--- config.mk ---
export PLATFORM = ihp-sg13g2
export DESIGN_NAME = pic_exec_ctrl
export DESIGN_NICKNAME = d
export VERILOG_FILES = /design/src/rtl/pic_exec_ctrl_pkg.sv /design/src/rtl/pic_instr_decode.sv /design/src/rtl/pic_exec_ctrl.sv
export SDC_FILE = /design/constraint.sdc
export NUM_CORES = 1
export LEC_CHECK = 0
export ABC_AREA = 1
export BUFFER_PORTS_ARGS = -buffer_cell sg13g2_buf_2
export CAP_MARGIN = 25
export CORE_UTILIZATION = 35
export CTS_CLUSTER_SIZE = 7
export DETAILED_ROUTE_END_ITERATION = 10
export SYNTH_ARGS = -nofsm -noshare
export SYNTH_HDL_FRONTEND = slang
export SYNTH_SLANG_ARGS = --single-unit
--- constraint.sdc ---
create_clock -name clk -period 0.8 [get_ports clk]
set_input_delay 0.16 -clock clk [delete_from_list [all_inputs] [get_ports clk]]
set_output_delay 0.16 -clock clk [all_outputs]
set_load 0.05 [all_outputs]
--- src/rtl/pic_exec_ctrl_pkg.sv ---
// pic_exec_ctrl_pkg
//   Shared constants for the PIC16C5x execute sequencer: bus widths, the
//   ALU function codes driven on aluFuncOut, phase encodings and the
//   instruction-class encodings produced by the decoder.
package pic_exec_ctrl_pkg;

    localparam int INSTR_WIDTH    = 12;
    localparam int PC_WIDTH       = 9;
    localparam int F_ADDR_WIDTH   = 5;
    localparam int ALU_FUNC_WIDTH = 5;

    // ALU function codes
    localparam logic [ALU_FUNC_WIDTH-1:0] ALU_IDLE  = 5'd0;
    localparam logic [ALU_FUNC_WIDTH-1:0] ALU_ADDWF = 5'd1;
    localparam logic [ALU_FUNC_WIDTH-1:0] ALU_SUBWF = 5'd2;
    localparam logic [ALU_FUNC_WIDTH-1:0] ALU_ANDWF = 5'd3;
    localparam logic [ALU_FUNC_WIDTH-1:0] ALU_IORWF = 5'd4;
    localparam logic [ALU_FUNC_WIDTH-1:0] ALU_XORWF = 5'd5;
    localparam logic [ALU_FUNC_WIDTH-1:0] ALU_COMF  = 5'd6;
    localparam logic [ALU_FUNC_WIDTH-1:0] ALU_DECF  = 5'd7;
    localparam logic [ALU_FUNC_WIDTH-1:0] ALU_INCF  = 5'd8;
    localparam logic [ALU_FUNC_WIDTH-1:0] ALU_MOVF  = 5'd9;
    localparam logic [ALU_FUNC_WIDTH-1:0] ALU_MOVWF = 5'd10;
    localparam logic [ALU_FUNC_WIDTH-1:0] ALU_CLRF  = 5'd11;
    localparam logic [ALU_FUNC_WIDTH-1:0] ALU_CLRW  = 5'd12;
    localparam logic [ALU_FUNC_WIDTH-1:0] ALU_RLF   = 5'd13;
    localparam logic [ALU_FUNC_WIDTH-1:0] ALU_RRF   = 5'd14;
    localparam logic [ALU_FUNC_WIDTH-1:0] ALU_SWAPF = 5'd15;
    localparam logic [ALU_FUNC_WIDTH-1:0] ALU_BCF   = 5'd16;
    localparam logic [ALU_FUNC_WIDTH-1:0] ALU_BSF   = 5'd17;
    localparam logic [ALU_FUNC_WIDTH-1:0] ALU_ANDLW = 5'd18;
    localparam logic [ALU_FUNC_WIDTH-1:0] ALU_IORLW = 5'd19;
    localparam logic [ALU_FUNC_WIDTH-1:0] ALU_XORLW = 5'd20;

    // Phase encodings (qOut)
    localparam logic [1:0] PH_Q1 = 2'd0;
    localparam logic [1:0] PH_Q2 = 2'd1;
    localparam logic [1:0] PH_Q3 = 2'd2;
    localparam logic [1:0] PH_Q4 = 2'd3;

    // Skip condition evaluated in Q3
    typedef enum logic [1:0] {
        SKIP_NONE = 2'd0,
        SKIP_ZERO = 2'd1,   // DECFSZ / INCFSZ: skip when result is zero
        SKIP_BCLR = 2'd2,   // BTFSC: skip when selected bit is clear
        SKIP_BSET = 2'd3    // BTFSS: skip when selected bit is set
    } skip_kind_e;

    // Two-cycle control transfers
    typedef enum logic [1:0] {
        BR_NONE  = 2'd0,
        BR_GOTO  = 2'd1,
        BR_CALL  = 2'd2,
        BR_RETLW = 2'd3
    } br_kind_e;

endpackage

--- src/rtl/pic_instr_decode.sv ---
// pic_instr_decode
//   Purely combinational decode of a PIC16C5x 12-bit instruction word.
//   Ports:
//     irIn            instruction register contents
//     aluFuncOut      ALU function code
//     wWrOut/fWrOut   result destination (d bit on byte-file ops)
//     statusWrOut     instruction updates STATUS
//     skipKindOut     skip_kind_e class
//     brKindOut       br_kind_e class
//   SLEEP, CLRWDT, OPTION, TRIS and undefined words decode as NOP.
module pic_instr_decode
    import pic_exec_ctrl_pkg::*;
(
    input  logic [INSTR_WIDTH-1:0]    irIn,
    output logic [ALU_FUNC_WIDTH-1:0] aluFuncOut,
    output logic                      wWrOut,
    output logic                      fWrOut,
    output logic                      statusWrOut,
    output logic [1:0]                skipKindOut,
    output logic [1:0]                brKindOut
);

    logic d_bit;
    assign d_bit = irIn[5];

    always_comb begin
        aluFuncOut  = ALU_IDLE;
        wWrOut      = 1'b0;
        fWrOut      = 1'b0;
        statusWrOut = 1'b0;
        skipKindOut = SKIP_NONE;
        brKindOut   = BR_NONE;
        casez (irIn)
            12'b0000_001?_????: begin aluFuncOut = ALU_MOVWF; fWrOut = 1'b1; end
            12'b0000_0100_0000: begin aluFuncOut = ALU_CLRW; wWrOut = 1'b1; statusWrOut = 1'b1; end
            12'b0000_011?_????: begin aluFuncOut = ALU_CLRF; fWrOut = 1'b1; statusWrOut = 1'b1; end
            12'b0000_10??_????: begin aluFuncOut = ALU_SUBWF; statusWrOut = 1'b1; end
            12'b0000_11??_????: begin aluFuncOut = ALU_DECF;  statusWrOut = 1'b1; end
            12'b0001_00??_????: begin aluFuncOut = ALU_IORWF; statusWrOut = 1'b1; end
            12'b0001_01??_????: begin aluFuncOut = ALU_ANDWF; statusWrOut = 1'b1; end
            12'b0001_10??_????: begin aluFuncOut = ALU_XORWF; statusWrOut = 1'b1; end
            12'b0001_11??_????: begin aluFuncOut = ALU_ADDWF; statusWrOut = 1'b1; end
            12'b0010_00??_????: begin aluFuncOut = ALU_MOVF;  statusWrOut = 1'b1; end
            12'b0010_01??_????: begin aluFuncOut = ALU_COMF;  statusWrOut = 1'b1; end
            12'b0010_10??_????: begin aluFuncOut = ALU_INCF;  statusWrOut = 1'b1; end
            12'b0010_11??_????: begin aluFuncOut = ALU_DECF;  skipKindOut = SKIP_ZERO; end
            12'b0011_00??_????: begin aluFuncOut = ALU_RRF;   statusWrOut = 1'b1; end
            12'b0011_01??_????: begin aluFuncOut = ALU_RLF;   statusWrOut = 1'b1; end
            12'b0011_10??_????: begin aluFuncOut = ALU_SWAPF; end
            12'b0011_11??_????: begin aluFuncOut = ALU_INCF;  skipKindOut = SKIP_ZERO; end
            12'b0100_????_????: begin aluFuncOut = ALU_BCF; fWrOut = 1'b1; end
            12'b0101_????_????: begin aluFuncOut = ALU_BSF; fWrOut = 1'b1; end
            12'b0110_????_????: skipKindOut = SKIP_BCLR;
            12'b0111_????_????: skipKindOut = SKIP_BSET;
            // RETLW/MOVLW pass the literal through IORLW; the datapath zeroes W for them
            12'b1000_????_????: begin aluFuncOut = ALU_IORLW; wWrOut = 1'b1; brKindOut = BR_RETLW; end
            12'b1001_????_????: brKindOut = BR_CALL;
            12'b101?_????_????: brKindOut = BR_GOTO;
            12'b1100_????_????: begin aluFuncOut = ALU_IORLW; wWrOut = 1'b1; end
            12'b1101_????_????: begin aluFuncOut = ALU_IORLW; wWrOut = 1'b1; statusWrOut = 1'b1; end
            12'b1110_????_????: begin aluFuncOut = ALU_ANDLW; wWrOut = 1'b1; statusWrOut = 1'b1; end
            12'b1111_????_????: begin aluFuncOut = ALU_XORLW; wWrOut = 1'b1; statusWrOut = 1'b1; end
            default: ;
        endcase
        // Byte-file ops (upper nibble 0..3, excluding MOVWF/CLRW/CLRF) steer by d
        if (irIn[11:10] == 2'b00 && irIn[9:7] != 3'b000) begin
            wWrOut = ~d_bit;
            fWrOut = d_bit;
        end
    end

endmodule

--- src/rtl/pic_exec_ctrl.sv ---
// pic_exec_ctrl
//   Q1-Q4 phase sequencer and instruction register for the PIC16C5x core.
//   Ports:
//     clk, rst          core clock, synchronous active-high reset
//     instrIn           program word, latched on the Q4->Q1 edge
//     aluZeroIn, fBitIn skip inputs, sampled on the Q3->Q4 edge
//     qOut              current phase (0=Q1 .. 3=Q4)
//     aluFuncOut, bitSelOut, litOut, fAddrOut   decode held for the whole cycle
//     wWrEnOut, fWrEnOut, statusWrEnOut, pcLoadOut, stackPushOut,
//     stackPopOut       Q4 strobes; pcIncOut Q1 strobe
//     pcTargetOut       GOTO/CALL destination
//   A skip or branch flushes the following word into a forced NOP.
module pic_exec_ctrl
    import pic_exec_ctrl_pkg::*;
#(
    parameter int INSTR_WIDTH  = pic_exec_ctrl_pkg::INSTR_WIDTH,
    parameter int PC_WIDTH     = pic_exec_ctrl_pkg::PC_WIDTH,
    parameter int F_ADDR_WIDTH = pic_exec_ctrl_pkg::F_ADDR_WIDTH
) (
    input  logic                      clk,
    input  logic                      rst,
    input  logic [INSTR_WIDTH-1:0]    instrIn,
    input  logic                      aluZeroIn,
    input  logic                      fBitIn,
    output logic [1:0]                qOut,
    output logic [ALU_FUNC_WIDTH-1:0] aluFuncOut,
    output logic [2:0]                bitSelOut,
    output logic [7:0]                litOut,
    output logic [F_ADDR_WIDTH-1:0]   fAddrOut,
    output logic                      wWrEnOut,
    output logic                      fWrEnOut,
    output logic                      statusWrEnOut,
    output logic                      pcIncOut,
    output logic                      pcLoadOut,
    output logic [PC_WIDTH-1:0]       pcTargetOut,
    output logic                      stackPushOut,
    output logic                      stackPopOut
);

    logic [1:0]             q_q, q_d;
    logic [INSTR_WIDTH-1:0] ir_q, ir_d;
    logic                   flush_q, flush_d;
    // Holds flush across the first fetch after reset so that word also runs as NOP
    logic                   fill_q, fill_d;
    logic                   skip_q, skip_d;
    logic                   w_wr_q, w_wr_d, f_wr_q, f_wr_d, st_wr_q, st_wr_d;
    logic                   pc_inc_q, pc_inc_d, pc_load_q, pc_load_d;
    logic                   push_q, push_d, pop_q, pop_d;

    logic [ALU_FUNC_WIDTH-1:0] dec_alu;
    logic                      dec_w, dec_f, dec_st;
    logic [1:0]                dec_skip, dec_br;
    logic                      live, skip_cond, in_q3;

    pic_instr_decode u_decode (
        .irIn        (ir_q),
        .aluFuncOut  (dec_alu),
        .wWrOut      (dec_w),
        .fWrOut      (dec_f),
        .statusWrOut (dec_st),
        .skipKindOut (dec_skip),
        .brKindOut   (dec_br)
    );

    assign live  = ~flush_q;
    assign in_q3 = (q_q == PH_Q3);

    always_comb begin
        skip_cond = 1'b0;
        case (dec_skip)
            SKIP_ZERO: skip_cond = aluZeroIn;
            SKIP_BCLR: skip_cond = ~fBitIn;
            SKIP_BSET: skip_cond = fBitIn;
            default:   skip_cond = 1'b0;
        endcase
    end

    // Next state: IR/flush advance only on the Q4->Q1 edge
    always_comb begin
        q_d     = q_q + 2'd1;
        ir_d    = ir_q;
        flush_d = flush_q;
        fill_d  = fill_q;
        skip_d  = skip_q;
        if (in_q3) begin
            skip_d = live & skip_cond;
        end
        if (q_q == PH_Q4) begin
            ir_d    = instrIn;
            flush_d = fill_q | (live & (skip_q | (dec_br != BR_NONE)));
            fill_d  = 1'b0;
        end
        // Strobes are registered one edge early so they appear exactly in Q4 / Q1
        w_wr_d    = in_q3 & live & dec_w;
        f_wr_d    = in_q3 & live & dec_f;
        st_wr_d   = in_q3 & live & dec_st;
        pc_load_d = in_q3 & live & (dec_br == BR_GOTO || dec_br == BR_CALL);
        push_d    = in_q3 & live & (dec_br == BR_CALL);
        pop_d     = in_q3 & live & (dec_br == BR_RETLW);
        pc_inc_d  = (q_q == PH_Q4);
    end

    always_ff @(posedge clk) begin
        if (rst) begin
            q_q       <= PH_Q4;
            ir_q      <= '0;
            flush_q   <= 1'b1;
            fill_q    <= 1'b1;
            skip_q    <= 1'b0;
            w_wr_q    <= 1'b0;
            f_wr_q    <= 1'b0;
            st_wr_q   <= 1'b0;
            pc_inc_q  <= 1'b0;
            pc_load_q <= 1'b0;
            push_q    <= 1'b0;
            pop_q     <= 1'b0;
        end else begin
            q_q       <= q_d;
            ir_q      <= ir_d;
            flush_q   <= flush_d;
            fill_q    <= fill_d;
            skip_q    <= skip_d;
            w_wr_q    <= w_wr_d;
            f_wr_q    <= f_wr_d;
            st_wr_q   <= st_wr_d;
            pc_inc_q  <= pc_inc_d;
            pc_load_q <= pc_load_d;
            push_q    <= push_d;
            pop_q     <= pop_d;
        end
    end

    assign qOut          = q_q;
    assign aluFuncOut    = live ? dec_alu : ALU_IDLE;
    assign bitSelOut     = ir_q[7:5];
    assign litOut        = ir_q[7:0];
    assign fAddrOut      = ir_q[F_ADDR_WIDTH-1:0];
    // CALL can only reach the lower half page; the PC block clears PC[8]
    assign pcTargetOut   = (dec_br == BR_CALL) ? {{(PC_WIDTH-8){1'b0}}, ir_q[7:0]}
                                               : ir_q[PC_WIDTH-1:0];
    assign wWrEnOut      = w_wr_q;
    assign fWrEnOut      = f_wr_q;
    assign statusWrEnOut = st_wr_q;
    assign pcIncOut      = pc_inc_q;
    assign pcLoadOut     = pc_load_q;
    assign stackPushOut  = push_q;
    assign stackPopOut   = pop_q;

endmodule

Word level (Yosys, flattened, before mapping):

Index checks and enable logic that the tools add are counted.

* add/sub/neg operators: 1
* equal/unequal tests: 36
* mux-type cells: 11
* bitwise operators: 14
* reduce and logical (&&, ||, !) cells: 12

Operators by type and width (count)
* 5-bit case mux with 20 select lines: 1
* 6-bit by 4-bit equality test with 1-bit output, second input constant: 8
* 4-bit equality test, second input constant: 6
* 6-bit by 3-bit equality test with 1-bit output, second input constant: 4
* 4-bit by 3-bit equality test with 1-bit output, second input constant: 4
* 16-bit OR reduction: 1
* 12-bit by 7-bit equality test with 1-bit output, second input constant: 1
* 2-bit equality test, second input constant: 6
* 6-bit by 2-bit equality test with 1-bit output, second input constant: 2
* 2-bit case mux with 3 select lines: 2
* 1-bit bitwise AND: 9
* 9-bit 2-to-1 mux: 1
* 7-bit by 1-bit equality test with 1-bit output, second input constant: 1
* 7-bit by 2-bit equality test with 1-bit output, second input constant: 1
* 2-bit OR reduction: 3
* 6-bit OR reduction: 1
* 1-bit 2-to-1 mux: 5
* 5-bit 2-to-1 mux: 1
* 2-bit by 1-bit equality test with 1-bit output, second input constant: 2
* 4-bit OR reduction: 1
* 3-bit equality test, second input constant: 1
* 1-bit NOT: 3
* 1-bit case mux with 3 select lines: 1
* 3-bit nonzero test: 1
* other kinds (7): 8

* register bits: 24
* input bits: 16
* logic and storage cells: 86

Longest topological paths before layout:

Gate-level depths: netlist of the first run.

* depth after elaboration: 6
* depth in mapped cells: 10

Hierarchy:

From an unflattened synthesis of the first run, not the netlist that was laid out.

* cells, all modules: 242
* area total of the unflattened synthesis: 2899.4 sq um

Modules (own cells, without submodules)
* pic_exec_ctrl: instances 1, cells each 135, area an instance 2046.6 sq um, sequential area each 1175.7 sq um
* pic_instr_decode: instances 1, cells each 107, area an instance 852.8 sq um, sequential area each 0.0 sq um

Least setup slack after synthesis of the first run:

OpenSTA, ideal clock, no wires.

* path type: reg-to-output
* start point: register ir_q[6]
* end point: output aluFuncOut[2]
* arrival: 0.970 ns
* data required time: 0.640 ns
* slack: -0.330 ns
* cell stages (with the launch flop): 7
* buffers on the path: 0
* cells stage by stage: dfrbpq_1 -> inv_2 -> nor2_1 -> nand2_1 -> nor3_2 -> nor2_1 -> a21oi_1

* longest elaborated chain between the ends: 4
* elaborated cells on any way between the ends: 21
* classes of those cells: eq/ne (17); mux (2); reduce/logical (2)

RTL lines
* from (decl): line pic_exec_ctrl.sv:41 `logic [INSTR_WIDTH-1:0] ir_q, ir_d;`
* from (signal assigned): line pic_exec_ctrl.sv:119 `ir_q <= ir_d;`
* 6-bit by 2-bit equality test with 1-bit output / 6-bit by 4-bit equality test with 1-bit output (equally long branches): line pic_instr_decode.sv:33 `casez (irIn)`
* 2-bit OR reduction (no source line)
* 5-bit case mux with 20 select lines (*): line pic_instr_decode.sv:33
* 5-bit 2-to-1 mux (*): line pic_exec_ctrl.sv:134 `assign aluFuncOut = live ? dec_alu : ALU_IDLE;`
* to (decl): line pic_exec_ctrl.sv:26 `output logic [ALU_FUNC_WIDTH-1:0] aluFuncOut,`

Mark *: on every way between the ends. The rest lies on a longest branch, timed or not.

Worst setup path after layout of the first run:

* start point: register ir_q[10]
* end point: output aluFuncOut[0]

* longest elaborated chain between the ends: 4
* elaborated cells on any way between the ends: 29
* classes of those cells: eq/ne (24); mux (2); reduce/logical (3)

RTL lines (line)
* 6-bit by 2-bit equality test with 1-bit output, or another cell as far along: pic_instr_decode.sv:33
* 2-bit OR reduction (no source line) / 3-bit OR reduction (equally long branches)
* 5-bit case mux with 20 select lines (*): pic_instr_decode.sv:33
* 5-bit 2-to-1 mux (*): pic_exec_ctrl.sv:134

Marks and branches as above.

==> results of run 1 <==
## layer usage
layer	global-route usage, %	vias to the layer above
Metal1	-	923
Metal2	15.0	693
Metal3	9.64	35
Metal4	0	0
Metal5	0	-
## worst max-delay path, stage by stage (launching register included)
cell	delay [ns]
sg13g2_dfrbpq_2	0.21
sg13g2_nor2_2	0.07
sg13g2_buf_2	0.10
sg13g2_nand2_2	0.06
sg13g2_buf_1	0.09
sg13g2_nor3_2	0.11
sg13g2_nor3_1	0.08
sg13g2_a21oi_2	0.08
sg13g2_buf_8	0.10
## power groups by stage
stage	Sequential, mW	Clock, mW	Combinational [mW]
floorplan	1.80	0	0.566
global placement	1.77	0	0.887
detailed placement	1.77	0	0.891
CTS	1.76	0.542	1.16
global route	1.77	0.603	1.38
finish	1.77	0.531	1.29
## cell usage after synthesis (2+ instances only)
| library cell | instances | area share (%) |
|---|---|---|
| sg13g2_inv_2 | 2 | 0.54 |
| sg13g2_a21oi_1 | 22 | 7.4 |
| sg13g2_nor3_2 | 2 | 1.2 |
| sg13g2_inv_1 | 21 | 4.2 |
| sg13g2_o21ai_1 | 16 | 5.4 |
| sg13g2_nor2_2 | 4 | 1.6 |
| sg13g2_nand3_1 | 8 | 2.7 |
| sg13g2_nand2_1 | 33 | 8.9 |
| sg13g2_nor2_1 | 29 | 7.8 |
| sg13g2_buf_1 | 27 | 7.3 |
| sg13g2_nor3_1 | 11 | 3.7 |
| sg13g2_nand2b_1 | 2 | 0.67 |
| sg13g2_dfrbpq_1 | 24 | 44 |
| sg13g2_nor2b_1 | 2 | 0.67 |
| sg13g2_nand2_2 | 2 | 0.81 |
## stage by stage
| stage | TNS (ns) | worst slack (ns) | area [um^2] | power, mW |
|---|---|---|---|---|
| after CTS | -2.81 | -0.436 | 4310 | 3.46 |
| after floorplan | -0.896 | -0.201 | 2900 | 2.37 |
| final | -2.99 | -0.453 | 4620 | 3.59 |
| after detailed placement | -1.98 | -0.309 | 3660 | 2.66 |
| after global placement | -1.76 | -0.296 | 3660 | 2.66 |
| after global routing | -4.07 | -0.550 | 4620 | 3.76 |
## worst max-delay path by stage
stage,start,end,slack (ns),cells after the start
floorplan,ir_q[9],aluFuncOut[1],-0.20,7
global placement,ir_q[10],aluFuncOut[1],-0.30,10
detailed placement,ir_q[10],aluFuncOut[1],-0.31,10
CTS,ir_q[8],aluFuncOut[2],-0.44,6
global route,ir_q[6],aluFuncOut[1],-0.55,9
finish,ir_q[10],aluFuncOut[0],-0.45,8
## placed cells by master, fill, tap and decap left out
cell | Yosys | layout
sg13g2_a21o_1 | 1 | 1
sg13g2_a21oi_1 | 22 | 16
sg13g2_a21oi_2 | 0 | 6
sg13g2_and3_1 | 1 | 1
sg13g2_buf_1 | 27 | 57
sg13g2_buf_16 | 0 | 3
sg13g2_buf_2 | 1 | 40
sg13g2_buf_4 | 0 | 11
sg13g2_buf_8 | 1 | 31
sg13g2_dfrbpq_1 | 24 | 13
sg13g2_dfrbpq_2 | 0 | 11
sg13g2_inv_1 | 21 | 17
sg13g2_inv_2 | 2 | 4
sg13g2_inv_4 | 0 | 2
sg13g2_nand2_1 | 33 | 23
sg13g2_nand2_2 | 2 | 12
sg13g2_nand2b_1 | 2 | 2
sg13g2_nand3_1 | 8 | 8
sg13g2_nor2_1 | 29 | 17
sg13g2_nor2_2 | 4 | 16
sg13g2_nor2b_2 | 1 | 3
sg13g2_nor3_1 | 11 | 6
sg13g2_nor3_2 | 2 | 7
sg13g2_nor4_1 | 1 | 1
sg13g2_o21ai_1 | 16 | 16
sg13g2_tiehi | 1 | 24
## state kept, by name (all words and copies together) (netlist names)
register and cells:
pcIncOut 1, flush_q 1, stackPushOut 1, fWrEnOut 1, qOut 2, ir_q 12, wWrEnOut 1, skip_q 1
pcLoadOut 1, statusWrEnOut 1, stackPopOut 1, fill_q 1
## logic make-up (layout without fill, tap and decap cells)
group | Yosys count | after routing | share of synthesized area [%]
buffers and inverters | 52 | 165 | 13.3
DFF | 24 | 24 | 43.7
and+or+nand+nor | 96 | 96 | 29.5
other | 1 | 24 | 0.270
AOI/OAI and AO/OA | 39 | 39 | 13.3
## final cells by class
type | instances | area (um^2) | area share [%]
multi-input cells | 135 | 1310 | 28.3
repair buffers | 134 | 1710 | 37.0
flip-flops and latches | 24 | 1200 | 25.9
clock buffers | 8 | 94.3 | 2.04
inverters | 23 | 143 | 3.10
tie cells | 24 | 174 | 3.77
## repair_timing
action,in CTS,in global routing
gates resized for setup,85,50
endpoints found under the setup margin,34,47
pin swaps,9,26
setup buffers,7,16
==> run_results.csv, run 1 <==
group,metric,value,unit
status,result_of_the_run,"finished, violations left",
status,failed_checks,"negative setup slack",
finish,area.growth.synth_to_final,71.8,%
global_route,grt_antenna_before_repair,0,
setup_path,cp.arrival,1.09,ns
die,fp.dieArea,15100,um^2
clock_network,cts.root.buffer_cell,"sg13g2_buf_4",
finish,nets,363,
sta,clock.fmax,798,MHz
setup_path,r2r-end,"statusWrEnOut",
power_and_ir_drop,power_switching,997,uW
power_and_ir_drop,cell_internal_pwr,2.59,mW
sta,final.hold.worst_slack,0.166,ns
detailed_routing,metal3RoutedLength,2.76,mm
sta,max_slew_margin,92.8,%
die,die_height,123,um
sta,fin_crit,1.25,ns
synthesis,synth-seq-cells,24,
clock_network,worstSkewPairLatency,0.19,ns
clock_network,cts_num_sinks,24,
sta,max_slew.worst_pin.slew,0.182,ns
detailed_routing,dr_total_vias,1651,
sta,hold_violations,0,
detailed_routing,postRouteAntennaNets,0,
synthesis,yosysUniqueCellTypes,22,
finish,final_layout_size_suffix_gt1_share,42.0,%
placement,dpl.cell_count,325,
detailed_routing,number_of_vias_per_cell,4.74,
min_path,timing.hold.worst.start,"instrIn[3]",
setup_path,timing.reg2reg.worst_path_depth,10,
die,die_width,123,um
clock_network,clock_tree_from_tritoncts,"built",
finish,finalCoreUtilization,63.6,%
min_path,min_delay_path_depth,3,
finish,post_layout_nonfiller_instances,348,
detailed_routing,detail_route.iter0.violations,98,
sta,pins_over_their_fanout_limit,0,
power_and_ir_drop,power_frac_comb,35.9,%
detailed_routing,detail_route.first_pass.iterations,4,
detailed_routing,wire_length_after_detailed_routing,6.60,mm
global_route,largest_net_degree_at_the_start_of_global_routing,9,
setup_path,worst-path-max-fanout,4,
sta,grt_setup_unrepaired,"yes",
power_and_ir_drop,power.share.sequential,49.3,%
setup_path,register_to_register_path_setup_slack,-0.19,ns
finish,nFillCells,376,
detailed_routing,drt-wirelength-per-cell,19.0,um
power_and_ir_drop,power.static_leakage,211,nW
detailed_routing,route.top_layer_used,"Metal4",
global_route,globalRouteOverflowTotal,0,
global_route,grt_first_pass_wirelength,10.6,mm
sta,fin_skew,0.00473,ns
placement,gp_congestion,0.520,
flow_run,max_capacitance_violation_count,0,
die,start_util,37.0,%
power_and_ir_drop,clock_power_share,14.8,%
die,boundaryPins,55,
power_and_ir_drop,swShare,27.8,%
finish,antenna-diode-count,0,
die,rows,22,
setup_path,cp_data_required_time,0.64,ns
power_and_ir_drop,irDropWorstVdd,10.9,mV
clock_network,cts-buffers-inserted,5,
die,core_area,7260,um^2
global_route,grt.total_usage,5.99,%
synthesis,synth_sequential_area_ratio,43.7,%
setup_path,timing.critical_path.to_type,"output port",
die,num_tap_cells,0,
placement,dp_hpwl,5.05,mm
clock_network,cts-root-to-sink-buffers,2,
detailed_routing,routedLengthmetal2,3.64,mm
setup_path,worst-setup-path-type,"flop to output port",
power_and_ir_drop,cellPowerDensity,776,nW/um^2
clock_network,cts_max_level,2,
synthesis,syn-instance-count,212,
synthesis,synth-main-ff-cell,"sg13g2_dfrbpq_1",
min_path,min-delay-path-class,"input port to flop",
detailed_routing,route.metal4.wl,198,um
clock_network,worst_setup_hold_path_clk_slew,0.05,ns
sta,final.period_utilization,157,%
global_route,first_global_vias,1766,
clock_network,cts_hold_buf,0,
setup_path,critical_r2r_launch,"ir_q[10]",
sta,slew_viol_final,0,
min_path,holdPathEnd,"ir_q[3]",
synthesis,syn_avg_cell_area,12.7,um^2
placement,buffer_ports.inserted,54,
detailed_routing,post-route-drc-count,0,
synthesis,ys_warn_count,1,
sta,final-setup-viol-count,14,
sta,postLayoutSetupSlackWorst,-0.453,ns
synthesis,post_synth_instance_area,2690,um^2
setup_path,start_kind,"flop",
(Power assumes the default switching activity.)
==> run 2, diff against run 1 <==
- CTS_BUF_LIST: default -> sg13g2_buf_4
==> run_results.csv, run 2 (synthesis results as in run 1) <==
group,metric,value,unit
clock_network,cts-root-to-sink-buffers,2,
die,boundaryPins,55,
sta,final-setup-viol-count,14,
min_path,timing.hold.worst.start,"instrIn[4]",
global_route,globalRouteOverflowTotal,0,
finish,regArea,1190,um^2
die,start_util,37.0,%
die,num_tap_cells,0,
sta,fin_skew,0.00410,ns
detailed_routing,wire_length_after_detailed_routing,6.67,mm
power_and_ir_drop,irDropWorstVdd,11.0,mV
sta,postLayoutSetupSlackWorst,-0.456,ns
sta,final.hold.worst_slack,0.164,ns
setup_path,cp_top_family,"simple AND/OR/NAND/NOR gates",
global_route,grt_util_metal3,9.59,%
sta,clock.fmax,796,MHz
setup_path,cp.arrival,1.10,ns
sta,fin_crit,1.26,ns
finish,largest_register_ffs,12,
finish,nets,365,
sta,max_slew.worst_pin.slew,0.178,ns
min_path,holdPathEnd,"ir_q[4]",
clock_network,cts_num_sinks,24,
setup_path,timing.reg2reg.worst_path_depth,10,
setup_path,worst-setup-path-type,"flop to output port",
placement,pre_cts_ws,-0.309,ns
die,die_height,123,um
sta,slew_viol_final,0,
detailed_routing,detail_route.iter0.violations,69,
sta,pins_over_their_fanout_limit,0,
setup_path,critical_path_buf_inv_count,3,
detailed_routing,detail_route.first_pass.iterations,4,
finish,final_layout_size_suffix_gt1_share,41.1,%
sta,final.period_utilization,157,%
status,result_of_the_run,"finished, violations left",
setup_path,cp_max_delay_cell,"sg13g2_dfrbpq_2",
detailed_routing,number_of_vias_per_cell,4.75,
min_path,min-delay-path-class,"input port to flop",
finish,nFillCells,376,
setup_path,critical_r2r_launch,"ir_q[10]",
placement,gp_congestion,0.520,
detailed_routing,post-route-drc-count,0,
setup_path,r2r-end,"statusWrEnOut",
global_route,grt_most_used_layer,"Metal2",
finish,area.growth.synth_to_final,71.3,%
global_route,largest_net_degree_at_the_start_of_global_routing,9,
clock_network,cts_hold_buf,0,
status,failed_checks,"negative setup slack",
die,rows,22,
die,fp.dieArea,15100,um^2
setup_path,timing.critical_path.to_type,"output port",
global_route,first_global_vias,1761,
detailed_routing,postRouteAntennaNets,0,
global_route,grt_antenna_before_repair,0,
global_route,gr-usage-metal2,15.0,%
setup_path,worstPathCellList,"nor2_2 -> buf_2 -> nand2_2 -> buf_1 -> nor3_2 -> nor3_1 -> a21oi_2 -> buf_8",
global_route,grt.metal4_usage,0,%
placement,buffer_ports.inserted,54,
detailed_routing,drt-wirelength-per-cell,19.1,um
clock_network,cts-buffers-inserted,5,
sta,grt_setup_unrepaired,"yes",
placement,dp_hpwl,5.05,mm
setup_path,worst-path-max-fanout,4,
finish,finalCoreUtilization,63.5,%
flow_run,max_capacitance_violation_count,0,
finish,multiInputGateArea,1300,um^2
power_and_ir_drop,cellPowerDensity,769,nW/um^2
finish,most_flops_register,"ir_q",
finish,layout_common_cells,"sg13g2_buf_1 (55), sg13g2_buf_2 (40), sg13g2_buf_8 (32)",
power_and_ir_drop,power.static_leakage,211,nW
detailed_routing,dr_total_vias,1663,
clock_network,worstSkewPairLatency,0.19,ns
clock_network,cts.root.buffer_cell,"sg13g2_buf_4",
clock_network,worst_setup_hold_path_clk_slew,0.05,ns
global_route,grt.total_usage,5.98,%
sta,setup_total_negative_slack,-3.13,ns
finish,final_common_cell,"sg13g2_buf_1",
sta,hold_violations,0,
setup_path,register_to_register_path_setup_slack,-0.20,ns
setup_path,cp_data_required_time,0.64,ns
die,core_area,7260,um^2
setup_path,start_kind,"flop",
min_path,min_delay_path_depth,3,
finish,antenna-diode-count,0,
clock_network,cts_max_level,2,
clock_network,clock_tree_from_tritoncts,"built",
sta,max_slew_margin,92.9,%
setup_path,cp_slowest_stage_delay,0.21,ns
global_route,grt_first_pass_wirelength,10.6,mm
die,die_width,123,um
run 2: cell types whose count changed in the layout (fill, tap and decap cells not counted), sizes merged:
cell / delta
inv: +3
buf: -1
run 2: tightest hold or removal path: cells and delay by family:
kind,cells,cell delay (ns)
AOI/OAI and AO/OA,2,0.11
buffers and inverters,1,0.06
run 2: worst max-delay path by stage:
stage,startpoint,to,depth (start not counted)
floorplan,ir_q[9],aluFuncOut[1],7
global placement,ir_q[10],aluFuncOut[1],10
detailed placement,ir_q[10],aluFuncOut[1],10
CTS,ir_q[8],aluFuncOut[2],6
global route,ir_q[6],aluFuncOut[1],9
finish,ir_q[10],aluFuncOut[0],8
run 2: repair_timing:
action                     in CTS  in global routing
hold endpoints to repair        0                  0
pin swaps                       9                 25
setup endpoints to repair      35                 47
gates resized for setup        82                 47
setup buffers                   7                 16
run 2: per-stage QoR:
step                      instances  area [um^2]  power, mW
after detailed placement        325         3660       2.66
after floorplan                 235         2900       2.37
final                           350         4610       3.54
after CTS                       338         4290       3.42
after global routing            350         4610       3.72
after global placement          325         3660       2.66
run 2: layout make-up:
type,count,area share [%]
Timing Repair Buffer,136,37.1
Multi-Input combinational cell,135,28.3
Sequential cell,24,25.9
Tie cell,24,3.78
Inverter,23,3.11
Clock buffer,5,1.57
Clock inverter,3,0.354
run 2: layer usage:
layer / share of wire [%] / wire [um] / up-vias
Metal5: 0 / 0 / -
Metal4: 2.9 / 191 / 0
Metal3: 42 / 2780 / 33
Metal2: 55 / 3700 / 702
Metal1: - / - / 928
run 2: power breakdown:
group	switching, mW	internal [mW]	total (mW)
clock network	0.256	0.242	0.498
logic	0.690	0.590	1.28
registers	0.0492	1.72	1.77
total	0.995	2.55	3.54
